### src/rtl/tray_motion_monitor_pkg.sv
// Shared definitions for the tray motion monitor.
// Holds the tray_station output codes, the internal station/class enum and
// the enum-to-code mapping used by the top level.
package tray_motion_monitor_pkg;

    // Codes driven on tray_station
    localparam logic [7:0] TS_ZERO   = 8'h00;
    localparam logic [7:0] TS_STABLE = 8'h01;
    localparam logic [7:0] TS_MUP    = 8'h02;
    localparam logic [7:0] TS_MDW    = 8'h03;

    // Used both as the FSM state and as the per-sample class
    typedef enum logic [1:0] {
        StZero,
        StStable,
        StMup,
        StMdw
    } station_e;

    function automatic logic [7:0] station_code(input station_e s);
        logic [7:0] code;
        unique case (s)
            StZero:   code = TS_ZERO;
            StStable: code = TS_STABLE;
            StMup:    code = TS_MUP;
            StMdw:    code = TS_MDW;
            default:  code = TS_ZERO;
        endcase
        return code;
    endfunction

endpackage

### src/rtl/tray_height_hist.sv
// Tray height history window.
// Keeps the last DEPTH accepted samples (rec[0] newest, rec[DEPTH-1] oldest),
// a fill counter saturating at DEPTH, and the registered newest-minus-oldest
// delta, which is valid once the window is full.
//   clk, rst_n    : clock, asynchronous active-low reset
//   clear         : synchronous clear of history and fill count (wins over push)
//   push, din     : accept din into rec[0], shifting older samples down
//   newest        : rec[0] as currently held (before any shift this cycle)
//   empty         : no sample accepted since reset/clear
//   height_delta  : signed rec[0] - rec[DEPTH-1] while delta_vld, else 0
//   delta_vld     : window holds DEPTH samples
module tray_height_hist #(
    parameter int unsigned HW    = 32,
    parameter int unsigned DEPTH = 8
) (
    input  logic               clk,
    input  logic               rst_n,
    input  logic               clear,
    input  logic               push,
    input  logic [HW-1:0]      din,
    output logic [HW-1:0]      newest,
    output logic               empty,
    output logic signed [HW:0] height_delta,
    output logic               delta_vld
);

    localparam int unsigned FW = $clog2(DEPTH + 1);
    localparam logic [FW-1:0] FULL = FW'(DEPTH);

    logic [HW-1:0]      rec_q [DEPTH];
    logic [HW-1:0]      rec_d [DEPTH];
    logic [FW-1:0]      fill_q, fill_d;
    logic               dvld_q, dvld_d;
    logic signed [HW:0] delta_q, delta_d;

    always_comb begin
        rec_d  = rec_q;
        fill_d = fill_q;
        if (clear) begin
            for (int unsigned i = 0; i < DEPTH; i++) begin
                rec_d[i] = '0;
            end
            fill_d = '0;
        end else if (push) begin
            rec_d[0] = din;
            for (int unsigned i = 1; i < DEPTH; i++) begin
                rec_d[i] = rec_q[i-1];
            end
            if (fill_q != FULL) begin
                fill_d = fill_q + 1'b1;
            end
        end
        // Delta is computed from the post-shift window so it lands with the sample
        dvld_d  = (fill_d == FULL);
        delta_d = dvld_d ? ($signed({1'b0, rec_d[0]}) - $signed({1'b0, rec_d[DEPTH-1]}))
                         : '0;
    end

    always_ff @(posedge clk or negedge rst_n) begin
        if (!rst_n) begin
            for (int unsigned i = 0; i < DEPTH; i++) begin
                rec_q[i] <= '0;
            end
            fill_q  <= '0;
            dvld_q  <= 1'b0;
            delta_q <= '0;
        end else begin
            rec_q   <= rec_d;
            fill_q  <= fill_d;
            dvld_q  <= dvld_d;
            delta_q <= delta_d;
        end
    end

    assign newest       = rec_q[0];
    assign empty        = (fill_q == '0);
    assign height_delta = delta_q;
    assign delta_vld    = dvld_q;

endmodule

### src/rtl/tray_motion_monitor.sv
// Tray motion monitor.
// Classifies each accepted tray height sample as zero / stable / up / down
// against the previous sample (with a deadband) and runs a confirmation FSM
// that only moves to a new non-zero station after CONFIRM consecutive samples
// of that class. A zero sample forces the ZERO station at once.
//   clk, rst_n       : clock, asynchronous active-low reset
//   sample_vld       : tray_height valid this cycle
//   tray_height      : unsigned height sample
//   clear            : synchronous clear of history and state (wins over sample_vld)
//   tray_station     : 00 zero, 01 stable, 02 moving up, 03 moving down
//   station_changed  : one-cycle pulse when tray_station takes a new value
//   height_delta     : signed newest minus oldest sample of the full window
//   delta_vld        : history window is full
module tray_motion_monitor
    import tray_motion_monitor_pkg::*;
#(
    parameter int unsigned HW       = 32,
    parameter int unsigned DEPTH    = 8,
    parameter int unsigned DEADBAND = 0,
    parameter int unsigned CONFIRM  = 2
) (
    input  logic               clk,
    input  logic               rst_n,
    input  logic               sample_vld,
    input  logic [HW-1:0]      tray_height,
    input  logic               clear,
    output logic [7:0]         tray_station,
    output logic               station_changed,
    output logic signed [HW:0] height_delta,
    output logic               delta_vld
);

    // The count only ever holds 0..CONFIRM-1; reaching CONFIRM commits the move
    localparam int unsigned CW = (CONFIRM < 2) ? 1 : $clog2(CONFIRM);
    localparam logic [CW-1:0] CNT_LAST = CW'(CONFIRM - 1);
    localparam logic [HW:0]   DB       = (HW+1)'(DEADBAND);

    logic [HW-1:0]      newest;
    logic               empty;

    tray_height_hist #(
        .HW    (HW),
        .DEPTH (DEPTH)
    ) u_hist (
        .clk          (clk),
        .rst_n        (rst_n),
        .clear        (clear),
        .push         (sample_vld),
        .din          (tray_height),
        .newest       (newest),
        .empty        (empty),
        .height_delta (height_delta),
        .delta_vld    (delta_vld)
    );

    // Sample classifier
    logic signed [HW:0] step;
    logic [HW:0]        step_abs;
    station_e           cls;

    always_comb begin
        step     = $signed({1'b0, tray_height}) - $signed({1'b0, newest});
        step_abs = step[HW] ? $unsigned(-step) : $unsigned(step);
        if (tray_height == '0) begin
            cls = StZero;
        end else if (empty) begin
            cls = StStable;
        end else if (step_abs <= DB) begin
            cls = StStable;
        end else if (step[HW]) begin
            cls = StMdw;
        end else begin
            cls = StMup;
        end
    end

    // Confirmation FSM
    station_e          state_q, state_d;
    station_e          cand_q, cand_d;
    logic [CW-1:0]     cnt_q, cnt_d;
    logic [7:0]        station_q;
    logic              changed_q;

    always_comb begin
        state_d = state_q;
        cand_d  = cand_q;
        cnt_d   = cnt_q;
        if (clear) begin
            state_d = StZero;
            cand_d  = StZero;
            cnt_d   = '0;
        end else if (sample_vld) begin
            if (cls == StZero) begin
                // Tray at the floor: report it without confirmation
                state_d = StZero;
                cand_d  = StZero;
                cnt_d   = '0;
            end else if (empty) begin
                // First sample after reset/clear seeds the station directly
                state_d = StStable;
                cand_d  = StStable;
                cnt_d   = '0;
            end else if (cls == state_q) begin
                cnt_d = '0;
            end else if (cls == cand_q) begin
                if (cnt_q == CNT_LAST) begin
                    state_d = cls;
                    cnt_d   = '0;
                end else begin
                    cnt_d = cnt_q + 1'b1;
                end
            end else begin
                cand_d = cls;
                if (CONFIRM == 1) begin
                    state_d = cls;
                    cnt_d   = '0;
                end else begin
                    cnt_d = CW'(1);
                end
            end
        end
    end

    always_ff @(posedge clk or negedge rst_n) begin
        if (!rst_n) begin
            state_q   <= StZero;
            cand_q    <= StZero;
            cnt_q     <= '0;
            station_q <= TS_ZERO;
            changed_q <= 1'b0;
        end else begin
            state_q   <= state_d;
            cand_q    <= cand_d;
            cnt_q     <= cnt_d;
            station_q <= station_code(state_d);
            changed_q <= (state_d != state_q);
        end
    end

    assign tray_station    = station_q;
    assign station_changed = changed_q;

endmodule
### config.mk
export PLATFORM = ihp-sg13g2
export DESIGN_NAME = tray_motion_monitor
export DESIGN_NICKNAME = d
export VERILOG_FILES = /design/src/rtl/tray_motion_monitor_pkg.sv /design/src/rtl/tray_height_hist.sv /design/src/rtl/tray_motion_monitor.sv
export SDC_FILE = /design/constraint.sdc
export NUM_CORES = 1
export LEC_CHECK = 0
export ABC_AREA = 1
export BUFFER_PORTS_ARGS = -buffer_cell sg13g2_buf_2
export CAP_MARGIN = 20
export CORE_AREA = 20 20 236 239
export DETAILED_ROUTE_END_ITERATION = 16
export DIE_AREA = 0 0 256 259
export GPL_TIMING_DRIVEN = 0
export PLACE_DENSITY = 0.73
export SLEW_MARGIN = 20
export SYNTH_ARGS = -nofsm -noshare
export SYNTH_HDL_FRONTEND = slang
export SYNTH_SLANG_ARGS = --single-unit
export TNS_END_PERCENT = 5
### constraint.sdc
create_clock -name clk -period 5 [get_ports clk]
set_input_delay 1 -clock clk [delete_from_list [all_inputs] [get_ports clk]]
set_output_delay 1 -clock clk [all_outputs]
set_load 0.005 [all_outputs]
==> results of run 1 <==
-- layer usage --
layer   global-route usage (%)  part of all wire (%)  wire, um  vias to the layer above
Metal1                       -                     -         -                     6044
Metal2                   26.01                    52     27660                     5646
Metal3                   17.02                    45     23840                      287
Metal4                  0.2336                   3.3      1769                        0
Metal5                       0                     0         0                        -
-- flip-flops by register name, summed over array words and instances, names as in the netlist --
name                 cells
u_hist.delta_vld         1
cand_q                   2
u_hist.height_delta     33
state_q                  1
u_hist.rec_q           224
station_changed          1
cnt_q                    1
u_hist.newest           32
tray_station             1
u_hist.fill_q            4
-- repair_timing --
action	4_1_cts	5_1_grt
setup buffers	0	2
resized for setup	0	2
setup endpoints to repair	0	39
-- logic make-up (layout without fill, tap and decap cells) --
logic type / Yosys count / after routing / share of synthesized area, %
simple gates: 660 / 660 / 20.52
compound gates: 348 / 348 / 12.83
buf+inv: 338 / 565 / 8.368
flops: 300 / 300 / 56.96
xor+xnor: 23 / 23 / 1.294
other cells: 1 / 6 / 0.02813
-- placed cells by master (no fill, tap or decap) --
cell	n
sg13g2_a21o_1	2
sg13g2_a21oi_1	55
sg13g2_a21oi_2	3
sg13g2_a221oi_1	1
sg13g2_a22oi_1	70
sg13g2_and2_1	2
sg13g2_buf_1	175
sg13g2_buf_16	40
sg13g2_buf_2	66
sg13g2_buf_4	4
sg13g2_buf_8	17
sg13g2_dfrbpq_1	300
sg13g2_inv_1	257
sg13g2_inv_2	2
sg13g2_inv_4	4
sg13g2_nand2_1	334
sg13g2_nand2_2	29
sg13g2_nand2b_1	27
sg13g2_nand2b_2	1
sg13g2_nand3_1	62
sg13g2_nand3b_1	3
sg13g2_nand4_1	10
sg13g2_nor2_1	113
sg13g2_nor2_2	3
sg13g2_nor2b_1	39
sg13g2_nor3_1	25
sg13g2_nor4_1	10
sg13g2_o21ai_1	217
sg13g2_or2_2	1
sg13g2_or4_1	1
sg13g2_tielo	6
sg13g2_xnor2_1	19
sg13g2_xor2_1	4
-- area by class of cell --
cell class | instances | area share (%)
inverter | 262 | 4.939
sequential | 300 | 50.19
tie | 6 | 0.1487
timing repair buffer | 177 | 4.784
buffer | 76 | 2.441
multi-input combinational | 1031 | 30.54
clock inverter | 1 | 0.03718
clock buffer | 49 | 6.922
-- power breakdown --
part | switching, W | internal, W
Sequential | 0.0000165 | 0.00329
Combinational | 0.000236 | 0.000110
Clock | 0.000695 | 0.00129
-- stage by stage --
stage / std cells / hold slack (ps) / TNS (ps) / util, %
6_report: 1902 / 283.6 / 0 / 63.06
5_1_grt: 1902 / 291.1 / -70.68 / 63.06
4_1_cts: 1900 / 285.7 / 0 / 63.01
3_5_place_dp: 1850 / 279.2 / -1055 / 58.63
3_3_place_gp: 1737 / 273.3 / 0 / 56.86
2_1_floorplan: 1675 / 267.9 / 0 / -
-- final timing paths --
path                                                     endpoint  cells past startpoint
min in group asynchronous            u_hist.rec_q[73]$_DFFE_PN0P_                      3
worst max-delay path            u_hist.height_delta[30]$_DFF_PN0_                     40
worst min register to register      u_hist.rec_q[116]$_DFFE_PN0P_                      2
max in group asynchronous             u_hist.newest[26]$_DFF_PN0_                      5
worst max register to register          station_changed$_DFF_PN0_                     44
worst min-delay path                u_hist.rec_q[116]$_DFFE_PN0P_                      2
-- critical path: cells and delay by family --
family                 cells  cell delay, ps
XOR/XNOR                   1             140
buffers and inverters      5             470
AND/OR/NAND/NOR           28            2500
AO/OA/AOI/OAI              6             760
==> results.rst, run 1 <==
.. list-table::
   :header-rows: 1

   * - Metric
     - Value
   * - Run status
     - complete, no violations
   * - Cell taking the most area after synthesis
     - sg13g2_dfrbpq_1
   * - Global-route wire length before repair
     - 81780 um
   * - Worst-path maximum fanout
     - 8
   * - Global placement routability congestion
     - 0.5178
   * - VDD IR-drop max
     - 10110 uV
   * - Hold buffer count at CTS
     - 0
   * - Worst clock skew
     - 7.696 ps
   * - Fraction of final layout cells with drive strength greater than 1
     - 8.938%
   * - Worst min-delay path class
     - flop to flop
   * - Tap cell count
     - 0
   * - Share of the clock period used by the worst path
     - 93.93%
   * - Height of the die
     - 259 um
   * - Layout Nets
     - 1937
   * - Placed wire-length estimate after detailed placement
     - 42250 um
   * - Setup slack of the critical path after layout
     - 303.7 ps
   * - Via-per-instance ratio
     - around 6.3
   * - Maximum clock path buffer count
     - 3
   * - Initial drt markers
     - 488
   * - Total of max-cap violations
     - 0
   * - Share of Yosys cell area claimed by the top area cell type
     - 56.96%
   * - Cell repeated most along the worst path
     - sg13g2_nand3_1
   * - Post-synthesis sequential area ratio
     - 56.96%
   * - Routed WL per cell
     - between 20 and 30 um
   * - Power, Total
     - 0.005643 W
   * - FP Rows
     - 57
   * - Routed Wire Length
     - 53270 um
   * - Leading post-synthesis cells by instance count
     - sg13g2_nand2_1, sg13g2_dfrbpq_1, sg13g2_inv_1, sg13g2_o21ai_1, sg13g2_nor2_1
   * - Yosys Warn Count
     - 1
   * - Number of hold violations in the final report
     - 0
   * - Startpoint of the worst register-to-register path
     - u_hist.newest[1]$_DFF_PN0_
   * - Most area-consuming cells after synthesis
     - sg13g2_dfrbpq_1, sg13g2_nand2_1, sg13g2_o21ai_1, sg13g2_inv_1, sg13g2_nor2_1
   * - Initial standard-cell utilization of the core
     - 55.57%
   * - Setup violations, final
     - 0
   * - Top-Level Pins
     - 79
   * - Antenna violations before repair
     - 0
   * - Global-route usage over all layers
     - 10.56%
   * - Relative slew slack
     - a little over four fifths
   * - Total core area
     - 46440 um2
   * - Footprint of the multi-input gates
     - 8941 um2
   * - FF-to-FF setup slack
     - ~1100 ps
   * - Overall overflow remaining after global route
     - 0
   * - Transition time of the tightest slew-check pin
     - 396.5 ps
   * - Average instance area after synthesis
     - 15.45 um2
   * - Leakage power of the design
     - roughly 1200 nW
   * - Largest stage delay on the critical path
     - ~150 ps
   * - First-pass detailed-route iteration total
     - 5
   * - Placed Instance Area
     - approximately 27000 um2
   * - Diodes inserted
     - 0
   * - Area occupied by registers
     - between 10000 and 15000 um2
   * - Number of DRC violations after detailed routing
     - 0
   * - Power Density
     - about 190 nW/um2
   * - #FFs+latches synth
     - 300
   * - Final cell area excluding filler cells
     - 29280 um2
   * - Time the final worst path needs with I/O delays and setup
     - about 4700 ps
   * - Width of the chip
     - ~260 um
   * - Cell with the most instances after synthesis
     - sg13g2_nand2_1
   * - Highest attainable clock frequency
     - 0.2129 GHz
   * - Pre-CTS worst setup slack
     - -76.08 ps
   * - Post-synthesis instance area
     - about 26000 um2
   * - Worst setup SP type
     - primary input
   * - Layout-stage area growth over the synthesis result
     - 13.47%
   * - Clock tree root driver cell
     - sg13g2_buf_8
   * - Worst path arrival time
     - 4880 ps
   * - Worst Setup Path Type
     - primary input to flop
   * - Data required time of the worst path
     - 5190 ps
   * - TritonCTS Buffers
     - between 40 and 50
   * - TritonCTS Sinks
     - 300
   * - Largest net degree at the start of global routing
     - 9
   * - Number of H-tree levels
     - 3
   * - Antenna Violating Nets Remaining
     - 0
   * - Worst setup EP type
     - flop
   * - Via count
     - 11980
   * - Main synth FF type
     - sg13g2_dfrbpq_1
   * - Instance count of the mapped netlist
     - 1670
   * - Clock latency at the later pin of the worst-skew pair
     - just over 300 ps
   * - Number of global-route vias before repair
     - roughly 12000
   * - First element of the critical path
     - sample_vld
   * - Clock tree from TritonCTS
     - done
   * - Full die area
     - 66300 um2
   * - Hold wc startpoint
     - u_hist.rec_q[148]$_DFFE_PN0P_
   * - Layout filler cell count
     - 2314
   * - Max-fanout violation count
     - 0
   * - Max Slew Vio Count
     - 0
   * - Slowest cell on the critical path
     - sg13g2_nand3_1
   * - Port-buffer cells
     - 62
   * - Post-synth cell types
     - 32
   * - CTS clk-pin slew, worst paths
     - 30 ps
(Power assumes the default switching activity.)
==> run 2: changes to the inputs <==
ABC_AREA = unset   (was 1)
CORE_AREA = 20 20 257 260   (was 20 20 236 239)
DIE_AREA = 0 0 277 280   (was 0 0 256 259)
PLACE_DENSITY = 0.74   (was 0.73)
clock period = 3.76 ns   (was 5 ns; I/O delays follow)
==> results.rst, run 2 <==
.. list-table::
   :header-rows: 1

   * - Metric
     - Value
   * - Register containing the most flip-flops in the final layout
     - u_hist.rec_q
   * - Global-route wire length before repair
     - 103700 um
   * - Clock tree root driver cell
     - sg13g2_buf_8
   * - Fraction of final layout cells with drive strength greater than 1
     - 9.834%
   * - Layout filler cell count
     - 2838
   * - Final cell area excluding filler cells
     - 35250 um2
   * - Tap cell count
     - 0
   * - Cell with the most instances after synthesis
     - sg13g2_nand2_1
   * - Layout-stage area growth over the synthesis result
     - 13.44%
   * - Max Slew Vio Count
     - 0
   * - Top-Level Pins
     - 79
   * - Part of the total power dissipated in combinational logic
     - between 8 and 9%
   * - Most common cell after layout, fill and taps aside
     - sg13g2_nand2_1
   * - Max-fanout violation count
     - 0
   * - Worst slack on hold paths
     - 290.3 ps
   * - Post-route Metal2 wirelength
     - 35720 um
   * - Most area-consuming cells after synthesis
     - sg13g2_dfrbpq_1, sg13g2_nand2b_1, sg13g2_a21oi_1, sg13g2_nand2_1, sg13g2_buf_1
   * - Clock tree from TritonCTS
     - done
   * - Number of hold violations in the final report
     - 0
   * - Antenna Violating Nets Remaining
     - 0
   * - Worst path arrival time
     - 3800 ps
   * - Worst-path maximum fanout
     - 8
   * - Setup violations, final
     - 0
   * - Post-synthesis instance area
     - 31080 um2
   * - Antenna violations before repair
     - 0
   * - TritonCTS Sinks
     - 300
   * - Power Density
     - 219.5 nW/um2
   * - TNS Setup
     - 0 ps
   * - Instance count of the mapped netlist
     - 2066
   * - Main synth FF type
     - sg13g2_dfrbpq_1
   * - Routed Wire Length
     - around 70000 um
   * - Clock latency at the later pin of the worst-skew pair
     - 320 ps
   * - Yosys Warn Count
     - 1
   * - Maximum clock path buffer count
     - 3
   * - Share of Yosys cell area claimed by the top area cell type
     - a little under half
   * - Leading post-synthesis cells by instance count
     - sg13g2_nand2_1, sg13g2_dfrbpq_1, sg13g2_nand2b_1, sg13g2_a21oi_1, sg13g2_buf_1
   * - Post-synth cell types
     - 40
   * - Relative slew slack
     - 87.60%
   * - Count of placed standard cells including taps
     - 2261
   * - Register share of total power
     - 56.7%
   * - Commonest non-fill, non-tap cells in the layout
     - sg13g2_nand2_1, sg13g2_dfrbpq_1, sg13g2_buf_1
   * - Average instance area after synthesis
     - 15.04 um2
   * - Net switching power
     - 0.001359 W
   * - Port-buffer cells
     - 42
   * - Worst setup EP type
     - flop
   * - Metal3 routed wirelength
     - about 29000 um
   * - Largest net degree at the start of global routing
     - 9
   * - FP Rows
     - 62
   * - Cell taking the most area after synthesis
     - sg13g2_dfrbpq_1
   * - Height of the die
     - 280 um
   * - Worst Setup Path Type
     - primary input to flop
   * - Layout Nets
     - between 2000 and 2500
   * - Worst min-delay path class
     - flop to flop
   * - Via count
     - 15450
   * - Cell-internal power
     - 0.006376 W
   * - Time the final worst path needs with I/O delays and setup
     - 3623 ps
   * - Total of max-cap violations
     - 0
   * - Register-to-Register Path Depth
     - 23
   * - Worst setup SP type
     - primary input
   * - Share of the clock period used by the worst path
     - a little over nine tenths
   * - Number of H-tree levels
     - 3
   * - Initial standard-cell utilization of the core
     - between 50% and 60%
   * - Setup slack of the critical path after layout
     - 136.5 ps
   * - Number of DRC violations after detailed routing
     - 0
   * - Width of the chip
     - 277 um
   * - Placed wire-length estimate after detailed placement
     - between 50000 and 60000 um
   * - TritonCTS Buffers
     - 47
   * - Via-per-instance ratio
     - roughly 6.6
   * - CTS clk-pin slew, worst paths
     - 20 ps
   * - Worst clock skew
     - about 11 ps
   * - Run status
     - complete, no violations
   * - Transition time of the tightest slew-check pin
     - 311.0 ps
   * - Placed Instance Area
     - 32570 um2
   * - Number of standard cells in the layout, taps in and fillers out
     - 2349
   * - Global-route usage over all layers
     - between 10% and 20%
   * - Diodes inserted
     - 0
   * - Number of global-route vias before repair
     - 14820
   * - Routed WL per cell
     - 29.40 um
   * - Pre-CTS worst setup slack
     - -1551 ps
   * - Routed wire length on Metal4
     - 4557 um
   * - Initial drt markers
     - roughly 940
   * - #FFs+latches synth
     - 300
   * - Flip-flop count of the largest register, all copies and words added
     - 224
   * - Data required time of the worst path
     - 3930 ps
   * - Full die area
     - between 70000 and 80000 um2
   * - Clock network power share
     - 34.3%
   * - Sw Share
     - 17.56%
   * - Leakage power of the design
     - 1458 nW
   * - Overall overflow remaining after global route
     - 0
   * - VDD IR-drop max
     - 4899 uV
   * - Post-synthesis sequential area ratio
     - about 47%
   * - Hold Path Cell Cnt
     - 2
   * - Highest attainable clock frequency
     - between 0.2 and 0.3 GHz
   * - First-pass detailed-route iteration total
     - 4
   * - Global placement routability congestion
     - 0.4872
   * - Total core area
     - between 50000 and 60000 um2
==> run 2: logic make-up (layout without fill, tap and decap cells) <==
family                 after synthesis  count (layout)  share of synthesized area [%]
buffers and inverters              278             556                          7.445
multiplexers                        37              37                          2.160
flip-flops                         300             300                          47.29
AND/OR/NAND/NOR                    944             944                          26.09
AO/OA/AOI/OAI                      437             437                          13.77
XOR/XNOR                            69              69                          3.223
other                                1               6                        0.02336
==> run 2: final timing paths <==
kind                                                   start                                 to  slack [ps]
worst max-delay path                              sample_vld  u_hist.height_delta[31]$_DFF_PN0_         140
worst min-delay path            u_hist.rec_q[90]$_DFFE_PN0P_       u_hist.rec_q[58]$_DFFE_PN0P_         290
worst max register to register   u_hist.newest[12]$_DFF_PN0_              cand_q[1]$_DFFE_PN0P_         400
worst min register to register  u_hist.rec_q[90]$_DFFE_PN0P_       u_hist.rec_q[58]$_DFFE_PN0P_         290
max in group asynchronous                              rst_n          u_hist.rec_q[0]$_DFF_PN0_        2080
min in group asynchronous                              rst_n        u_hist.newest[16]$_DFF_PN0_         970
==> run 2: stage by stage <==
| stage | util, % | total power, W |
|---|---|---|
| after floorplan | - | 0.004850 |
| after global placement | 56.79 | 0.005054 |
| after detailed placement | 58.72 | 0.005073 |
| after CTS | 62.75 | 0.007711 |
| after global routing | 63.56 | 0.007910 |
| final | 63.56 | 0.007736 |
==> run 2: per-layer routing <==
| metal | share of wire [%] | global-route usage (%) | vias to the layer above |
|---|---|---|---|
| Metal5 | 0.075 | 0 | - |
| Metal1 | - | - | 7613 |
| Metal3 | 42 | 17.11 | 618 |
| Metal2 | 52 | 29.26 | 7205 |
| Metal4 | 6.6 | 0.7744 | 11 |
==> run 2: cell type report <==
type	instances	area, um2	area share, %
clock buffers	49	2027	5.749
multi-input cells	1487	14130	40.07
plain buffers	210	1963	5.569
clock inverters	1	10.89	0.03088
repair buffers	228	2005	5.687
inverters	68	379.2	1.076
flip-flops and latches	300	14700	41.69
tie cells	6	43.55	0.1235
==> run 2: critical path: stages <==
cell             delay, ps
sg13g2_buf_8            60
sg13g2_buf_8            70
sg13g2_buf_8            70
sg13g2_buf_4           120
sg13g2_buf_8            90
sg13g2_buf_4           130
sg13g2_mux2_1          180
sg13g2_nand3b_1        140
sg13g2_o21ai_1          80
sg13g2_o21ai_1         130
sg13g2_buf_1            90
sg13g2_nor2_1           90
sg13g2_a21oi_1          70
sg13g2_nor3_2          170
sg13g2_nand4_1         170
sg13g2_o21ai_1         130
sg13g2_buf_2           120
sg13g2_a21oi_2          50
sg13g2_nor3_2          110
sg13g2_o21ai_1          80
sg13g2_buf_2            90
sg13g2_nand3_1          60
sg13g2_nand4_1         180
sg13g2_buf_1           110
sg13g2_a221oi_1        120
sg13g2_buf_2           130
sg13g2_o21ai_1         100
sg13g2_a21oi_2         100
==> run 2: power by group through the flow <==
stage	Sequential, W	Combinational [W]	Clock (W)
after floorplan	0.00442	0.000428	0
after global placement	0.00447	0.000587	0
after detailed placement	0.00442	0.000648	0
after CTS	0.00439	0.000660	0.00266
after global routing	0.00439	0.000747	0.00277
final	0.00439	0.000690	0.00266
==> run 2: repair_timing <==
action	4_1_cts	5_1_grt
hold buffers	0	0
endpoints found under the setup margin	236	195
setup buffers	8	30
pin swaps	4	30
gates resized for setup	45	43
gates cloned	0	0
==> run 3: changes to the inputs <==
CTS_BUF_LIST = sg13g2_buf_2   (was unset)
==> results.rst, run 3 (synthesis results as in run 2) <==
.. list-table::
   :header-rows: 1

   * - Metric
     - Value
   * - Worst Setup Path Type
     - primary input to flop
   * - Antenna violations before repair
     - 1
   * - Height of the die
     - 280 um
   * - VDD IR-drop max
     - 3919 uV
   * - Flip-flop count of the largest register, all copies and words added
     - 224
   * - Initial drt markers
     - 901
   * - Pre-CTS worst setup slack
     - -1551 ps
   * - Worst min-delay path class
     - flop to flop
   * - Data required time of the worst path
     - 4120 ps
   * - Time the final worst path needs with I/O delays and setup
     - 3689 ps
   * - Number of DRC violations after detailed routing
     - 0
   * - Largest net degree at the start of global routing
     - 17
   * - Dominant delay contributor by cell family on the critical path
     - buffers and inverters
   * - Share of the clock period used by the worst path
     - 98.12%
   * - Number of hold violations in the final report
     - 0
   * - Diodes inserted
     - 0
   * - Layout Nets
     - approximately 2400
   * - Worst setup EP type
     - flop
   * - FP Rows
     - 62
   * - Global-route wire length before repair
     - ~100000 um
   * - Worst path arrival time
     - 4050 ps
   * - Port-buffer cells
     - 42
   * - Worst setup SP type
     - primary input
   * - Most common cell after layout, fill and taps aside
     - sg13g2_nand2_1
   * - Routed Wire Length
     - 69260 um
   * - Full die area
     - 77560 um2
   * - Global placement routability congestion
     - between 0.4 and 0.5
   * - Transition time of the tightest slew-check pin
     - ~320 ps
   * - Worst slack on hold paths
     - 281.7 ps
   * - Clock tree root driver cell
     - sg13g2_buf_2
   * - Slowest cell on the critical path
     - sg13g2_nor3_2
   * - Worst clock skew
     - 38.92 ps
   * - Global-route usage over all layers
     - 11.52%
   * - Tap cell count
     - 0
   * - Count of placed standard cells including taps
     - 2261
   * - Commonest non-fill, non-tap cells in the layout
     - sg13g2_nand2_1, sg13g2_dfrbpq_1, sg13g2_nand2b_1
   * - Metal3 routed wirelength
     - approximately 29000 um
   * - Number of standard cells in the layout, taps in and fillers out
     - 2399
   * - Power Density
     - 189.2 nW/um2
   * - TritonCTS Sinks
     - 300
   * - Number of H-tree levels
     - 4
   * - Register containing the most flip-flops in the final layout
     - u_hist.rec_q
   * - Max Slew Vio Count
     - 0
   * - Total core area
     - approximately 55000 um2
   * - First-pass detailed-route iteration total
     - 5
   * - Overall overflow remaining after global route
     - 0
   * - Relative slew slack
     - 87.19%
   * - CTS clk-pin slew, worst paths
     - 60 ps
   * - Setup slack of the critical path after layout
     - roughly 71 ps
   * - Clock latency at the later pin of the worst-skew pair
     - 510 ps
   * - Routed WL per cell
     - 28.87 um
   * - Initial standard-cell utilization of the core
     - between 50% and 60%
   * - Width of the chip
     - around 280 um
   * - Placed wire-length estimate after detailed placement
     - 54750 um
   * - Total of max-cap violations
     - 0
   * - Worst-path maximum fanout
     - 8
   * - Failing checks
     - max-fanout violations
   * - Core occupancy in the finished layout
     - 61.03%
   * - Routed wire length on Metal4
     - 4659 um
   * - Worst path buffer plus inverter count
     - 13
   * - Top-Level Pins
     - 79
   * - TritonCTS Buffers
     - 86
   * - Fraction of final layout cells with drive strength greater than 1
     - 10.96%
   * - Via count
     - 15500
   * - Leakage power of the design
     - 1488 nW
   * - Layout-stage area growth over the synthesis result
     - 8.916%
   * - Max-fanout violation count
     - 1
   * - Antenna Violating Nets Remaining
     - 0
   * - Clock tree from TritonCTS
     - done
   * - Via-per-instance ratio
     - 6.460
   * - Run status
     - finished, violations left
   * - Highest attainable clock frequency
     - 0.2711 GHz
   * - Post-route Metal2 wirelength
     - 35770 um
   * - Number of global-route vias before repair
     - 14990
   * - Largest stage delay on the critical path
     - 180 ps
   * - Setup violations, final
     - 0
   * - Maximum clock path buffer count
     - 3
## run 3: timing repair
action | 4_1_cts | 5_1_grt
hold endpoints to repair | 0 | 0
setup endpoints to repair | 235 | 164
pin swaps | 3 | 4
gates resized for setup | 31 | 16
setup buffers | 1 | 3
hold buffers | 0 | 0
## run 3: path summary, 6_finish.rpt
check	slack (ps)	cells after the start	from	end
min reg2reg	280	2	u_hist.rec_q[114]$_DFFE_PN0P_	u_hist.rec_q[82]$_DFFE_PN0P_
max reg2reg	370	20	u_hist.newest[0]$_DFF_PN0_	cand_q[1]$_DFFE_PN0P_
max	70	29	clear	u_hist.height_delta[31]$_DFF_PN0_
min in group asynchronous	780	2	rst_n	u_hist.newest[16]$_DFF_PN0_
min	280	2	u_hist.rec_q[114]$_DFFE_PN0P_	u_hist.rec_q[82]$_DFFE_PN0P_
max in group asynchronous	2260	5	rst_n	u_hist.rec_q[0]$_DFF_PN0_
## run 3: final cells by class
| type | instances | area, um2 |
|---|---|---|
| plain buffers | 210 | 1945 |
| repair buffers | 194 | 1602 |
| multi-input cells | 1487 | 14080 |
| inverters | 68 | 379.2 |
| clock inverters | 37 | 219.5 |
| clock buffers | 97 | 880.0 |
| fillers | 2987 | 21610 |
| flip-flops and latches | 300 | 14700 |
| tie cells | 6 | 43.55 |
## run 3: metrics by stage
step	area, um2	setup TNS [ps]	power [W]
final	33850	0	0.006403
after global routing	33850	-39.46	0.006592
after CTS	33750	0	0.006378
after detailed placement	32570	-293030	0.005073
after global placement	31490	-245180	0.005054
after floorplan	31110	0	0.004850
## run 3: routing by layer
layer	track usage, %	part of all wire [%]	vias up
Metal1	-	-	7620
Metal2	29.68	52	7250
Metal3	17.18	42	620
Metal4	0.6902	6.7	8
Metal5	0	0.043	-
## run 3: tightest hold or removal path: stages, from the launching register on
cell             delay, ps
sg13g2_dfrbpq_1        190
sg13g2_nand2_1          40
sg13g2_a21oi_1          50
## run 3: report_power, final
| group | switching [W] | total, W | internal [W] |
|---|---|---|---|
| sequential | 0.0000150 | 0.00435 | 0.00434 |
| clock | 0.000844 | 0.00138 | 0.000538 |
| combinational | 0.000400 | 0.000669 | 0.000268 |
| total | 0.00126 | 0.00640 | 0.00514 |
